--- src/rtl/serial_chunk_adder.sv ---
`default_nettype none
// ============================================================================
// Module      : serial_chunk_adder
// Description : Multi-cycle adder/subtractor. Processes two WIDTH-bit operands
//               DIGIT bits per clock, least-significant chunk first, with the
//               carry held in a register between chunks. Valid/ready
//               handshakes are used on both the operand and result sides.
//               Reports the sum, carry/borrow-out, signed overflow and zero.
// Ports       : clk, rst_n (async, active-low), ena (clock enable)
//               in_valid/in_ready, a, b, sub, cin         - operand side
//               out_valid/out_ready, sum, cout, ovf, zero - result side
// Revision    : 1.0 - initial release
// ============================================================================
module serial_chunk_adder #(
    parameter int WIDTH = 8,
    parameter int DIGIT = 2     // must divide WIDTH
) (
    input  logic             clk,
    input  logic             rst_n,
    input  logic             ena,
    input  logic             in_valid,
    output logic             in_ready,
    input  logic [WIDTH-1:0] a,
    input  logic [WIDTH-1:0] b,
    input  logic             sub,
    input  logic             cin,
    output logic             out_valid,
    input  logic             out_ready,
    output logic [WIDTH-1:0] sum,
    output logic             cout,
    output logic             ovf,
    output logic             zero
);

    localparam int c_NCHUNK = WIDTH / DIGIT;
    localparam int c_CW     = (c_NCHUNK > 1) ? $clog2(c_NCHUNK) : 1;
    localparam logic [c_CW-1:0] c_LAST = c_CW'(c_NCHUNK - 1);

    typedef enum logic [1:0] {
        S_IDLE = 2'd0,
        S_RUN  = 2'd1,
        S_DONE = 2'd2
    } state_t;

    state_t            r_state;
    state_t            w_state_next;

    // Operands are shifted right by DIGIT each RUN cycle so the active chunk
    // is always in the low DIGIT bits. On the final chunk the low chunk holds
    // the original top chunk, so bit DIGIT-1 is the operand's sign bit.
    logic [WIDTH-1:0]  r_a;
    logic [WIDTH-1:0]  r_b;        // already inverted for subtraction
    logic              r_sub;
    logic              r_carry;
    logic [c_CW-1:0]   r_cnt;
    logic [WIDTH-1:0]  r_acc;      // working result, filled from the top down
    logic [WIDTH-1:0]  r_sum;      // published result, only updated on completion
    logic              r_cout;
    logic              r_ovf;
    logic              r_zero;

    logic [DIGIT:0]    w_chunk;
    logic [WIDTH-1:0]  w_acc_next;
    logic              w_last;

    assign w_chunk    = {1'b0, r_a[DIGIT-1:0]} + {1'b0, r_b[DIGIT-1:0]}
                      + (DIGIT+1)'(r_carry);
    // New chunk enters at the top; after NCHUNK shifts chunk 0 sits at bit 0.
    assign w_acc_next = WIDTH'({w_chunk[DIGIT-1:0], r_acc} >> DIGIT);
    assign w_last     = (r_cnt == c_LAST);

    // ------------------------------------------------------------------------
    // State register
    // ------------------------------------------------------------------------
    always_ff @(posedge clk or negedge rst_n) begin
        if (!rst_n) begin
            r_state <= S_IDLE;
        end else if (ena) begin
            r_state <= w_state_next;
        end
    end

    // ------------------------------------------------------------------------
    // Next-state logic
    // ------------------------------------------------------------------------
    always_comb begin
        w_state_next = r_state;
        case (r_state)
            S_IDLE:  if (in_valid)  w_state_next = S_RUN;
            S_RUN:   if (w_last)    w_state_next = S_DONE;
            S_DONE:  if (out_ready) w_state_next = S_IDLE;
            default:                w_state_next = S_IDLE;
        endcase
    end

    // ------------------------------------------------------------------------
    // Datapath
    // ------------------------------------------------------------------------
    always_ff @(posedge clk or negedge rst_n) begin
        if (!rst_n) begin
            r_a     <= '0;
            r_b     <= '0;
            r_sub   <= 1'b0;
            r_carry <= 1'b0;
            r_cnt   <= '0;
            r_acc   <= '0;
            r_sum   <= '0;
            r_cout  <= 1'b0;
            r_ovf   <= 1'b0;
            r_zero  <= 1'b0;
        end else if (ena) begin
            if (r_state == S_IDLE && in_valid) begin
                r_a     <= a;
                r_b     <= sub ? ~b : b;
                r_sub   <= sub;
                // Subtraction is A + ~B + 1 - borrow_in, so the carry seed
                // is the inverted borrow.
                r_carry <= cin ^ sub;
                r_cnt   <= '0;
            end else if (r_state == S_RUN) begin
                r_a     <= r_a >> DIGIT;
                r_b     <= r_b >> DIGIT;
                r_acc   <= w_acc_next;
                r_carry <= w_chunk[DIGIT];
                r_cnt   <= r_cnt + c_CW'(1);
                if (w_last) begin
                    r_sum  <= w_acc_next;
                    // Borrow-out is the complement of the final carry.
                    r_cout <= r_sub ^ w_chunk[DIGIT];
                    r_ovf  <= (r_a[DIGIT-1] == r_b[DIGIT-1])
                           && (w_chunk[DIGIT-1] != r_a[DIGIT-1]);
                    r_zero <= (w_acc_next == '0);
                end
            end
        end
    end

    assign in_ready  = (r_state == S_IDLE);
    assign out_valid = (r_state == S_DONE);
    assign sum       = r_sum;
    assign cout      = r_cout;
    assign ovf       = r_ovf;
    assign zero      = r_zero;

endmodule
`default_nettype wire

--- config.mk ---
export PLATFORM = asap7
export DESIGN_NAME = serial_chunk_adder
export DESIGN_NICKNAME = d
export VERILOG_FILES = /design/src/rtl/serial_chunk_adder.sv
export SDC_FILE = /design/constraint.sdc
export NUM_CORES = 1
export LEC_CHECK = 0
export BUFFER_PORTS_ARGS = -buffer_cell BUFx4_ASAP7_75t_R
export CAP_MARGIN = 20
export CORE_UTILIZATION = 41
export CORNER = TC
export DETAILED_ROUTE_END_ITERATION = 8
export SKIP_LAST_GASP = 1
export SYNTH_ARGS = -nofsm -noshare
export SYNTH_HDL_FRONTEND = slang
export SYNTH_SLANG_ARGS = --single-unit
--- constraint.sdc ---
# times in ps, capacitances in fF
create_clock -name clk -period 390 [get_ports clk]
set_input_delay 78 -clock clk [delete_from_list [all_inputs] [get_ports clk]]
set_output_delay 78 -clock clk [all_outputs]
set_load 1 [all_outputs]
==> metrics.log, run 1 <==
INFO  metric timing_worst_slew_pin_value = 154 ps
INFO  metric slew_headroom = 51.8%
INFO  metric max-vdd-ir-drop = around 3200 µV
INFO  metric worstPathArrival = 370 ps
INFO  metric timing_hold_violations_final = 0
INFO  metric critPathMaxStageDelay = 73 ps
INFO  metric postCtsSetupBuffers = 0
INFO  metric design.die.area = 125 µm²
INFO  metric drt_iter0_markers = 18
INFO  metric maxSlewViolCount = 0
INFO  metric wl_per_cell = ~1.7 µm
INFO  metric cts_tree = done
INFO  metric timing.max_cap.violations = 0
INFO  metric most-common-layout-cells = 39 x DFFASRHQNx1_ASAP7_75t_R, 39 x TIEHIx1_ASAP7_75t_R, 35 x BUFx4_ASAP7_75t_R, 28 x INVx1_ASAP7_75t_R, 27 x AOI21x1_ASAP7_75t_R
INFO  metric r2r.worst_path.cells = 7
INFO  metric worst_setup_path_start_kind = flip-flop
INFO  metric route.detailed.vias_per_inst = ~6.2
INFO  metric final-setup-viol-count = 0
INFO  metric synth-seq-area-share = 42.9%
INFO  metric grt_start_max_net_pins = 40
INFO  metric timing.critical_path.cells = INVx1 > FAx1 > INVx1 > FAx1 > AND4x1 > AND5x1 > OA21x2
INFO  metric setup_repair_after_global_routing_missed_its_margin = false
INFO  metric critical_path.n_buffers_inverters = 2
INFO  metric synthCells = 216
INFO  metric outcome = completed
INFO  metric drtAntennaViolNets = 0
INFO  metric top_level_ports = 36
INFO  metric syn_avg_cell_area = about 0.16 µm²
INFO  metric cts_hold_repair.buffers = 0
INFO  metric timing.hold.worst.class = primary input to async pin
INFO  metric floorplan.rows = 33
INFO  metric numClockSinks = 39
INFO  metric core_outline_area = 81.3 µm²
INFO  metric cp-end-kind = flip-flop
INFO  metric cts_inserted_buffers = 5
INFO  metric timing_worst_setup_path_type = flip-flop to flip-flop
INFO  metric wl_m2 = 257 µm
INFO  metric cts_max_level = 2
INFO  metric areaGrowthSynthToFinish = 19.4%
INFO  metric timing.final.crit_period = 332 ps
INFO  metric ys_ff_latch = 39
INFO  metric gpl.final_weighted_congestion = 0.541
INFO  metric via_count_of_the_first_global_routing_pass = approximately 2200
INFO  metric initial_util = 42.3%
INFO  metric leakage = 0.0257 µW
INFO  metric clock_tree_buf_depth = 2
INFO  metric cts.reportedPaths.clkPinSlew = 38 ps
INFO  metric clkLatencyLatePin = 54 ps
INFO  metric synthesis.area = between 30 and 40 µm²
INFO  metric fin_skew = about 5.4 ps
INFO  metric layout-drive-gt1-share = 28.9%
INFO  metric sum_of_overflow_across_all_layers_after_global_routing = 0
INFO  metric die_h = 11.2 µm
INFO  metric wl_m3 = 281 µm
INFO  metric top_signal_layer_used = M5
INFO  metric fin_setup_tns = 0 ps
INFO  metric setup_ws = 57.7 ps
INFO  metric cts_resized = 0
INFO  metric ys.warnings.count = 1
INFO  metric setup_slack_after_placement = 63.6 ps
INFO  metric m4_length = about 42 µm
INFO  metric dieWidth = 11.2 µm
INFO  metric ctsRootBufferMaster = BUFx2_ASAP7_75t_R
INFO  metric antenna-diode-count = 0
INFO  metric synth_cell_type_count = 29
INFO  metric worst-path-stages = 7
INFO  metric detailed_place_hpwl = between 400 and 500 µm
INFO  metric layout_worst_path_cycle_share = 85.2%
INFO  metric timing.fmax = 3010 MHz
INFO  metric p_per_area = 15000 mW/mm²
INFO  metric global_route.usage.total = 6.38%
INFO  metric grt_first_pass_wirelength = 1030 µm
INFO  metric drtPass1Iterations = 3
INFO  metric detail_route.drc_violations = 0
INFO  metric asyncSetResetFlopFracSynth = 100%
INFO  metric layout.nets = roughly 300
INFO  metric yosys_most_used_dff = DFFASRHQNx1_ASAP7_75t_R
INFO  metric routed-via-count = 2166
INFO  metric place.port_buffers = 35
INFO  metric worst-endpoint-required = 428 ps
INFO  metric cp_slowest_cell = FAx1_ASAP7_75t_R
INFO  metric totalWireLength = 597 µm
INFO  metric crit_family = adder cells
INFO  metric timing.critical_path.fanout_max = 3
[registers in the layout, indices dropped and copies added, names as in the netlist]
name / flops
sum: 8
r_a: 8
r_state: 2
r_sub: 1
r_b: 8
r_acc: 6
cout: 1
r_carry: 1
r_cnt: 2
zero: 1
ovf: 1
[through the flow]
step / instances / total power (µW) / hold WS (ps) / cell area, µm² / util, %
floorplan: 254 / 505 / 56.2 / 36.1 / -
global placement: 342 / 552 / 58.2 / 40.3 / 49.5
detailed placement: 342 / 553 / 58.4 / 40.3 / 49.5
CTS: 350 / 621 / 34.5 / 41.1 / 50.5
global route: 350 / 646 / 32.5 / 41.1 / 50.5
finish: 350 / 617 / 33.0 / 41.1 / 50.5
[report_power, final]
part	switching, µW	total (µW)	leakage, µW	internal, µW
Combinational	171	311	0.0179	140
Clock	39.6	71.0	0.000921	31.4
Sequential	43.0	234	0.00695	191
[cell families (layout without fill, tap and decap cells)]
kind of cell / after synthesis / after routing / synth area share, %
simple gates: 47 / 47 / 13.0
compound gates: 70 / 70 / 29.2
fa+ha+maj: 2 / 2 / 1.19
flops: 39 / 39 / 42.9
other cells: 1 / 39 / 0.127
buf+inv: 47 / 77 / 8.85
xor+xnor: 10 / 10 / 4.66
[synthesized netlist by cell type, drive strengths merged, types with 3 or more instances]
cell type | instances | share of area, %
AND2 | 3 | 0.76
AND3 | 5 | 1.3
AND4 | 17 | 5.0
AO21 | 4 | 1.1
AO31 | 10 | 6.8
AOI21 | 27 | 9.1
AOI211 | 13 | 6.6
BUF | 19 | 5.3
DFFASRHQN | 39 | 43
INV | 28 | 3.6
NAND2 | 15 | 3.8
NOR2 | 3 | 0.76
OA21 | 8 | 2.4
XNOR2 | 10 | 4.7
[area by class of cell]
class | count | area (µm²)
fillers | 450 | 40.2
multi-input cells | 129 | 16.5
flip-flops and latches | 39 | 14.8
repair buffers | 41 | 4.10
well taps | 66 | 1.92
tie cells | 39 | 1.71
inverters | 28 | 1.22
clock buffers | 7 | 0.714
clock inverters | 1 | 0.0875
[metal layers]
metal,GRT usage [%],up-vias
M1,-,836
M2,14.8,1235
M3,12.3,75
M4,2.44,20
M5,1.62,0
M6,0,0
M7,0,-
[path summary, 6_finish.rpt]
kind	start	end	slack, ps
min in group clk	a[6]	r_a[6]	45
worst max-delay path	r_b[0]	zero	58
worst min register to register	sum[2]	sum[2]	55
worst min-delay path	rst_n	sum[0]	33
max in group asynchronous	rst_n	r_a[2]	325
worst max register to register	r_b[0]	zero	58
No activity file was read; power rests on OpenSTA's default activity.
==> inputs of run 2 (changes only) <==
--- a/config.mk
+++ b/config.mk
@@ -7,9 +7,10 @@
 export LEC_CHECK = 0
 export BUFFER_PORTS_ARGS = -buffer_cell BUFx4_ASAP7_75t_R
 export CAP_MARGIN = 20
-export CORE_UTILIZATION = 41
+export CORE_UTILIZATION = 53
 export CORNER = TC
 export DETAILED_ROUTE_END_ITERATION = 8
+export PLACE_DENSITY = 0.76
 export SKIP_LAST_GASP = 1
 export SYNTH_ARGS = -nofsm -noshare
 export SYNTH_HDL_FRONTEND = slang
==> constraint.sdc (replaced) <==
# times in ps, capacitances in fF
create_clock -name clk -period 390 [get_ports clk]
set_input_delay 39 -clock clk [delete_from_list [all_inputs] [get_ports clk]]
set_output_delay 39 -clock clk [all_outputs]
set_load 1 [all_outputs]
==> metrics.log, run 2 (synthesis gave the netlist of run 1 again) <==
INFO  metric outcome = completed (unchanged)
INFO  metric top_level_ports = 36 (unchanged)
INFO  metric clock_tree_buf_depth = 2 (unchanged)
INFO  metric max-vdd-ir-drop = 3880 µV (was 3200 µV)
INFO  metric initial_util = 55.0% (was 42.3%)
INFO  metric die_h = 10.1 µm (was 11.2 µm)
INFO  metric leakage = 0.0257 µW (about the same)
INFO  metric timing.hold.worst.class = primary input to flip-flop (was primary input to async pin)
INFO  metric fillers = 364 (was 450)
INFO  metric maxSlewViolCount = 0 (unchanged)
INFO  metric cp-end-kind = flip-flop (unchanged)
INFO  metric final_instance_area = 40.9 µm² (was 41.1 µm²)
INFO  metric slew_headroom = 52.3% (was 51.8%)
INFO  metric route.detailed.vias_per_inst = 6.34 (was 6.19)
INFO  metric timing.final.crit_period = 330 ps (was 332 ps)
INFO  metric floorplan.rows = 29 (was 33)
INFO  metric timing.critical_path.fanout_max = 3 (unchanged)
INFO  metric routed-via-count = 2168 (was 2166)
INFO  metric worst_setup_path_start_kind = flip-flop (unchanged)
INFO  metric timing.fmax = 3030 MHz (was 3010 MHz)
INFO  metric via_count_of_the_first_global_routing_pass = 2104 (was 2208)
INFO  metric final-seq-area = 14.8 µm² (unchanged)
INFO  metric worstPathArrival = 366 ps (was 370 ps)
INFO  metric gpl.final_weighted_congestion = 0.525 (was 0.541)
INFO  metric timing.max_cap.violations = 0 (unchanged)
INFO  metric timing_worst_slew_pin_value = 153 ps (was 154 ps)
INFO  metric layout-drive-gt1-share = 28.9% (unchanged)
INFO  metric detailed_place_hpwl = 417 µm (was 430 µm)
INFO  metric antenna-diode-count = 0 (unchanged)
INFO  metric cts_max_level = 2 (unchanged)
INFO  metric areaGrowthSynthToFinish = 18.8% (was 19.4%)
INFO  metric ctsRootBufferMaster = BUFx2_ASAP7_75t_R (unchanged)
INFO  metric design.die.area = 101 µm² (was 125 µm²)
INFO  metric grt_first_pass_wirelength = 959 µm (was 1030 µm)
INFO  metric placed_cell_areas = 40.0 µm² (was 40.3 µm²)
INFO  metric sum_of_overflow_across_all_layers_after_global_routing = 0 (unchanged)
INFO  metric timing_worst_setup_path_type = flip-flop to flip-flop (unchanged)
INFO  metric drt_iter0_markers = 92 (was 18)
INFO  metric cts_inserted_buffers = 5 (unchanged)
INFO  metric p_per_area = 15000 mW/mm² (about the same)
INFO  metric cts_hold_repair.buffers = 1 (was 0)
INFO  metric wl_per_cell = 1.63 µm (was 1.71 µm)
INFO  metric fin_setup_tns = 0 ps (unchanged)
INFO  metric core_util_final = 65.3% (was 50.5%)
INFO  metric fin_skew = 4.42 ps (was 5.41 ps)
INFO  metric place.port_buffers = 35 (unchanged)
INFO  metric final-setup-viol-count = 0 (unchanged)
INFO  metric global_route.usage.total = 7.40% (was 6.38%)
INFO  metric multi_input_comb_area = 16.5 µm² (unchanged)
INFO  metric cts.reportedPaths.clkPinSlew = 35 ps (was 38 ps)
INFO  metric grt_start_max_net_pins = 40 (unchanged)
INFO  metric most-common-layout-cells = 39 x DFFASRHQNx1_ASAP7_75t_R, 39 x TIEHIx1_ASAP7_75t_R, 35 x BUFx4_ASAP7_75t_R, 28 x INVx1_ASAP7_75t_R, 27 x AOI21x1_ASAP7_75t_R (unchanged)
INFO  metric cts_tree = done (unchanged)
INFO  metric worst-endpoint-required = 426 ps (was 428 ps)
INFO  metric dieWidth = 10.1 µm (was 11.2 µm)
INFO  metric detail_route.drc_violations = 0 (unchanged)
INFO  metric core_outline_area = 62.6 µm² (was 81.3 µm²)
INFO  metric layout_worst_path_cycle_share = 84.6% (was 85.2%)
INFO  metric drtPass1Iterations = 4 (was 3)
INFO  metric postCtsSetupBuffers = 0 (unchanged)
INFO  metric layout.nets = 308 (unchanged)
INFO  metric timing_hold_violations_final = 0 (unchanged)
INFO  metric setup_repair_after_global_routing_missed_its_margin = false (unchanged)
INFO  metric numClockSinks = 39 (unchanged)
INFO  metric totalWireLength = 558 µm (was 597 µm)
INFO  metric cts_resized = 0 (unchanged)
INFO  metric drtAntennaViolNets = 0 (unchanged)
INFO  metric clkLatencyLatePin = 53 ps (was 54 ps)
run 2: cell types whose count changed in the layout (fill, tap and decap cells not counted):
cell	before	now
BUFx3_ASAP7_75t_R	6	4
BUFx2_ASAP7_75t_R	5	7
BUFx6f_ASAP7_75t_R	0	1
INVx4_ASAP7_75t_R	1	0
run 2: worst max-delay path, stage by stage (launching register included):
cell                     delay (ps)
DFFASRHQNx1_ASAP7_75t_R          69
INVx1_ASAP7_75t_R                21
FAx1_ASAP7_75t_R                 25
INVx1_ASAP7_75t_R                21
FAx1_ASAP7_75t_R                 73
AND4x1_ASAP7_75t_R               40
AND5x1_ASAP7_75t_R               41
OA21x2_ASAP7_75t_R               22
run 2: worst paths after layout:
check	from	end	slack (ps)	cells after the start
hold reg to reg	sum[7]	sum[7]	56	1
max in group asynchronous	rst_n	r_b[7]	349	2
min in group asynchronous	rst_n	sum[2]	12	2
setup / recovery	r_b[0]	zero	60	7
hold / removal	a[7]	r_a[7]	10	2
setup reg to reg	r_b[0]	zero	60	7
run 2: where the power goes:
group | total [µW] | switching (µW) | internal [µW]
combinational | 304 | 164 | 140
clock | 70.2 | 37.6 | 32.7
sequential | 241 | 48.9 | 192
total | 615 | 251 | 364
run 2: layout make-up:
| class | count | area share (%) |
|---|---|---|
| repair buffers | 41 | 10.1 |
| well taps | 58 | 4.14 |
| inverters | 28 | 3.00 |
| flip-flops and latches | 39 | 36.2 |
| multi-input cells | 129 | 40.5 |
| tie cells | 39 | 4.17 |
| clock buffers | 8 | 1.93 |
run 2: metrics by stage:
| stage | worst slack, ps | std cells | power (µW) | hold WS (ps) |
|---|---|---|---|---|
| floorplan | 80.6 | 254 | 505 | 17.8 |
| global placement | 68.3 | 333 | 548 | 58.3 |
| detailed placement | 63.5 | 333 | 550 | 58.7 |
| CTS | 58.1 | 342 | 617 | 10.6 |
| global route | 46.2 | 342 | 640 | 6.22 |
| finish | 60.2 | 342 | 615 | 10.2 |
run 2: routing by layer:
layer	global-route usage, %	routed length (µm)	up-vias
M1	-	-	836
M7	0	0	-
M6	0	0	0
M3	14.4	270	94
M2	17.0	222	1219
M5	2.11	15	0
M4	2.80	49	19
==> inputs of run 3 (changes only) <==
--- a/config.mk
+++ b/config.mk
@@ -7,10 +7,10 @@
 export LEC_CHECK = 0
 export BUFFER_PORTS_ARGS = -buffer_cell BUFx4_ASAP7_75t_R
 export CAP_MARGIN = 20
-export CORE_UTILIZATION = 53
+export CORE_UTILIZATION = 52
 export CORNER = TC
 export DETAILED_ROUTE_END_ITERATION = 8
-export PLACE_DENSITY = 0.76
+export PLACE_DENSITY = 0.77
 export SKIP_LAST_GASP = 1
 export SYNTH_ARGS = -nofsm -noshare
 export SYNTH_HDL_FRONTEND = slang
==> constraint.sdc (replaced) <==
# times in ps, capacitances in fF
create_clock -name clk -period 270 [get_ports clk]
set_input_delay 27 -clock clk [delete_from_list [all_inputs] [get_ports clk]]
set_output_delay 27 -clock clk [all_outputs]
set_load 1 [all_outputs]
==> metrics.log, run 3 (synthesis gave the netlist of run 1 again) <==
INFO  metric outcome = finished, violations left (was completed)
INFO  metric violations = setup timing
INFO  metric timing.critical_path.fanout_max = 2 (was 3)
INFO  metric routed-via-count = 2315 (was 2168)
INFO  metric core_util_final = 67.8% (was 65.3%)
INFO  metric sum_of_overflow_across_all_layers_after_global_routing = 0 (unchanged)
INFO  metric core_outline_area = 63.4 µm² (was 62.6 µm²)
INFO  metric finalHoldWorstSlack = 4.43 ps (was 10.2 ps)
INFO  metric cts_tree = done (unchanged)
INFO  metric fin_skew = 6.57 ps (was 4.42 ps)
INFO  metric totalWireLength = 612 µm (was 558 µm)
INFO  metric clock_tree_buf_depth = 2 (unchanged)
INFO  metric grt_start_max_net_pins = 39 (was 40)
INFO  metric timing_worst_setup_path_type = flip-flop to flip-flop (unchanged)
INFO  metric numClockSinks = 39 (unchanged)
INFO  metric design.die.area = 103 µm² (was 101 µm²)
INFO  metric crit_top_cell = FAx1_ASAP7_75t_R
INFO  metric timing.critical_path.cells = INVx2 > FAx1 > INVx1 > FAx1 > AND4x1 > AND5x1 > OA21x2 (was INVx1 > FAx1 > INVx1 > FAx1 > AND4x1 > AND5x1 > OA21x2)
INFO  metric drt_iter0_markers = 36 (was 92)
INFO  metric setup_repair_after_global_routing_missed_its_margin = true (was false)
INFO  metric crit_family = adder cells (unchanged)
INFO  metric drtPass1Iterations = 3 (was 4)
INFO  metric via_count_of_the_first_global_routing_pass = 2246 (was 2104)
INFO  metric antenna-diode-count = 0 (unchanged)
INFO  metric timing_worst_slew_pin_value = 99.2 ps (was 153 ps)
INFO  metric fillers = 334 (was 364)
INFO  metric gpl.final_weighted_congestion = 0.516 (was 0.525)
INFO  metric ctsRootBufferMaster = BUFx2_ASAP7_75t_R (unchanged)
INFO  metric route.detailed.vias_per_inst = 6.33 (was 6.34)
INFO  metric timing.max_cap.violations = 0 (unchanged)
INFO  metric timing_hold_violations_final = 0 (unchanged)
INFO  metric detail_route.drc_violations = 0 (unchanged)
INFO  metric final-setup-viol-count = 3 (was 0)
INFO  metric worst-endpoint-required = 308 ps (was 426 ps)
INFO  metric timing.fmax = 3330 MHz (was 3030 MHz)
INFO  metric timing.final.crit_period = 300 ps (was 330 ps)
INFO  metric critical_path.n_buffers_inverters = 2 (unchanged)
INFO  metric place.port_buffers = 35 (unchanged)
INFO  metric cts_inserted_buffers = 5 (unchanged)
INFO  metric clkLatencyLatePin = 55 ps (was 53 ps)
INFO  metric areaGrowthSynthToFinish = 24.9% (was 18.8%)
INFO  metric most-common-layout-cells = 39 x DFFASRHQNx1_ASAP7_75t_R, 39 x TIEHIx1_ASAP7_75t_R, 35 x BUFx4_ASAP7_75t_R, 27 x AOI21x1_ASAP7_75t_R, 25 x INVx1_ASAP7_75t_R (was 39 x DFFASRHQNx1_ASAP7_75t_R, 39 x TIEHIx1_ASAP7_75t_R, 35 x BUFx4_ASAP7_75t_R, 28 x INVx1_ASAP7_75t_R, 27 x AOI21x1_ASAP7_75t_R)
INFO  metric wl_per_cell = 1.67 µm (was 1.63 µm)
INFO  metric layout_worst_path_cycle_share = 111% (was 84.6%)
INFO  metric worst_setup_path_start_kind = flip-flop (unchanged)
INFO  metric cts_max_level = 2 (unchanged)
INFO  metric multi_input_comb_area = 16.5 µm² (unchanged)
INFO  metric cp-end-kind = flip-flop (unchanged)
INFO  metric initial_util = 54.3% (was 55.0%)
INFO  metric worstPathArrival = 338 ps (was 366 ps)
INFO  metric dieWidth = 10.1 µm (about the same)
INFO  metric layout.nets = 332 (was 308)
INFO  metric final-seq-area = 14.8 µm² (unchanged)
INFO  metric global_route.usage.total = 7.79% (was 7.40%)
INFO  metric slew_headroom = 69.0% (was 52.3%)
INFO  metric max-vdd-ir-drop = 6480 µV (was 3880 µV)
INFO  metric top_level_ports = 36 (unchanged)
INFO  metric p_per_area = 22600 mW/mm² (was 15000 mW/mm²)
INFO  metric cts.reportedPaths.clkPinSlew = 36 ps (was 35 ps)
INFO  metric maxSlewViolCount = 0 (unchanged)
INFO  metric floorplan.rows = 29 (unchanged)
INFO  metric critPathMaxStageDelay = 69 ps (was 73 ps)
INFO  metric drtAntennaViolNets = 0 (unchanged)
INFO  metric cp_slowest_cell = DFFASRHQNx1_ASAP7_75t_R (was FAx1_ASAP7_75t_R)
INFO  metric timing.hold.worst.class = primary input to flip-flop (unchanged)
INFO  metric leakage = 0.0286 µW (was 0.0257 µW)
INFO  metric fin_setup_tns = -36.6 ps (was 0 ps)
INFO  metric detailed_place_hpwl = 436 µm (was 417 µm)
INFO  metric grt_first_pass_wirelength = 1020 µm (was 959 µm)
INFO  metric setup_ws = -30.5 ps (was 60.2 ps)
INFO  metric layout-drive-gt1-share = 35.4% (was 28.9%)
INFO  metric die_h = 10.1 µm (about the same)
==> run 3: cell types whose count changed in the layout (fill, tap and decap cells not counted) <==
cell	delta
BUFx10_ASAP7_75t_R	+2
BUFx2_ASAP7_75t_R	+6
BUFx3_ASAP7_75t_R	+17
BUFx8_ASAP7_75t_R	-2
INVx1_ASAP7_75t_R	-3
INVx2_ASAP7_75t_R	+3
INVx4_ASAP7_75t_R	+1
==> run 3: per-stage QoR <==
step | instance area [µm²] | cells | total power [µW] | setup slack, ps
2_1_floorplan | 36.1 | 254 | 729 | -37.4
3_3_place_gp | 41.0 | 344 | 830 | -20.0
3_5_place_dp | 41.0 | 344 | 838 | -27.7
4_1_cts | 42.6 | 363 | 953 | -31.1
5_1_grt | 43.0 | 366 | 1010 | -39.0
6_report | 43.0 | 366 | 974 | -30.5
==> run 3: worst reg2reg max path, stage by stage, from the launching register on <==
cell and delay (ps):
DFFASRHQNx1_ASAP7_75t_R 69, INVx2_ASAP7_75t_R 13, FAx1_ASAP7_75t_R 29, INVx1_ASAP7_75t_R 24, FAx1_ASAP7_75t_R 55, AND4x1_ASAP7_75t_R 37
AND5x1_ASAP7_75t_R 36, OA21x2_ASAP7_75t_R 22
==> run 3: cell type report <==
type	instances	share of cell area, %
timing repair buffer	65	14.6
clock inverter	1	0.203
inverter	28	2.95
sequential	39	34.4
tap	58	3.93
clock buffer	7	1.49
multi-input combinational	129	38.5
tie	39	3.97
==> run 3: report_power, final <==
group          leakage, µW  switching (µW)  internal (µW)  total, µW
combinational       0.0209             269            269        538
sequential         0.00695            61.3            277        338
clock             0.000819            57.7           39.8       97.5
==> run 3: per-layer routing <==
layer	GRT usage, %	wire length [µm]	vias up
M4	2.84	64	20
M5	2.37	19	0
M6	0	0	0
M2	18.2	231	1282
M3	14.8	296	129
M7	0	0	-
M1	-	-	884
==> run 3: path summary, 6_finish.rpt <==
kind / endpoint / depth (start not counted) / slack [ps] / start
setup / recovery: zero / 7 / -30 / r_b[0]
hold / removal: r_b[6] / 3 / 4 / b[6]
setup reg to reg: zero / 7 / -30 / r_b[0]
hold reg to reg: sum[1] / 1 / 55 / sum[1]
max in group asynchronous: r_a[2] / 4 / 196 / rst_n
min in group asynchronous: r_b[7] / 3 / 13 / rst_n
==> run 3: timing repair <==
action | in CTS | in global routing
pin swaps | 1 | 3
endpoints found under the hold margin | 43 | 0
setup endpoints to repair | 3 | 5
setup buffers | 4 | 3
gates resized for setup | 1 | 4
cloned | 0 | 0
hold buffers | 7 | 0
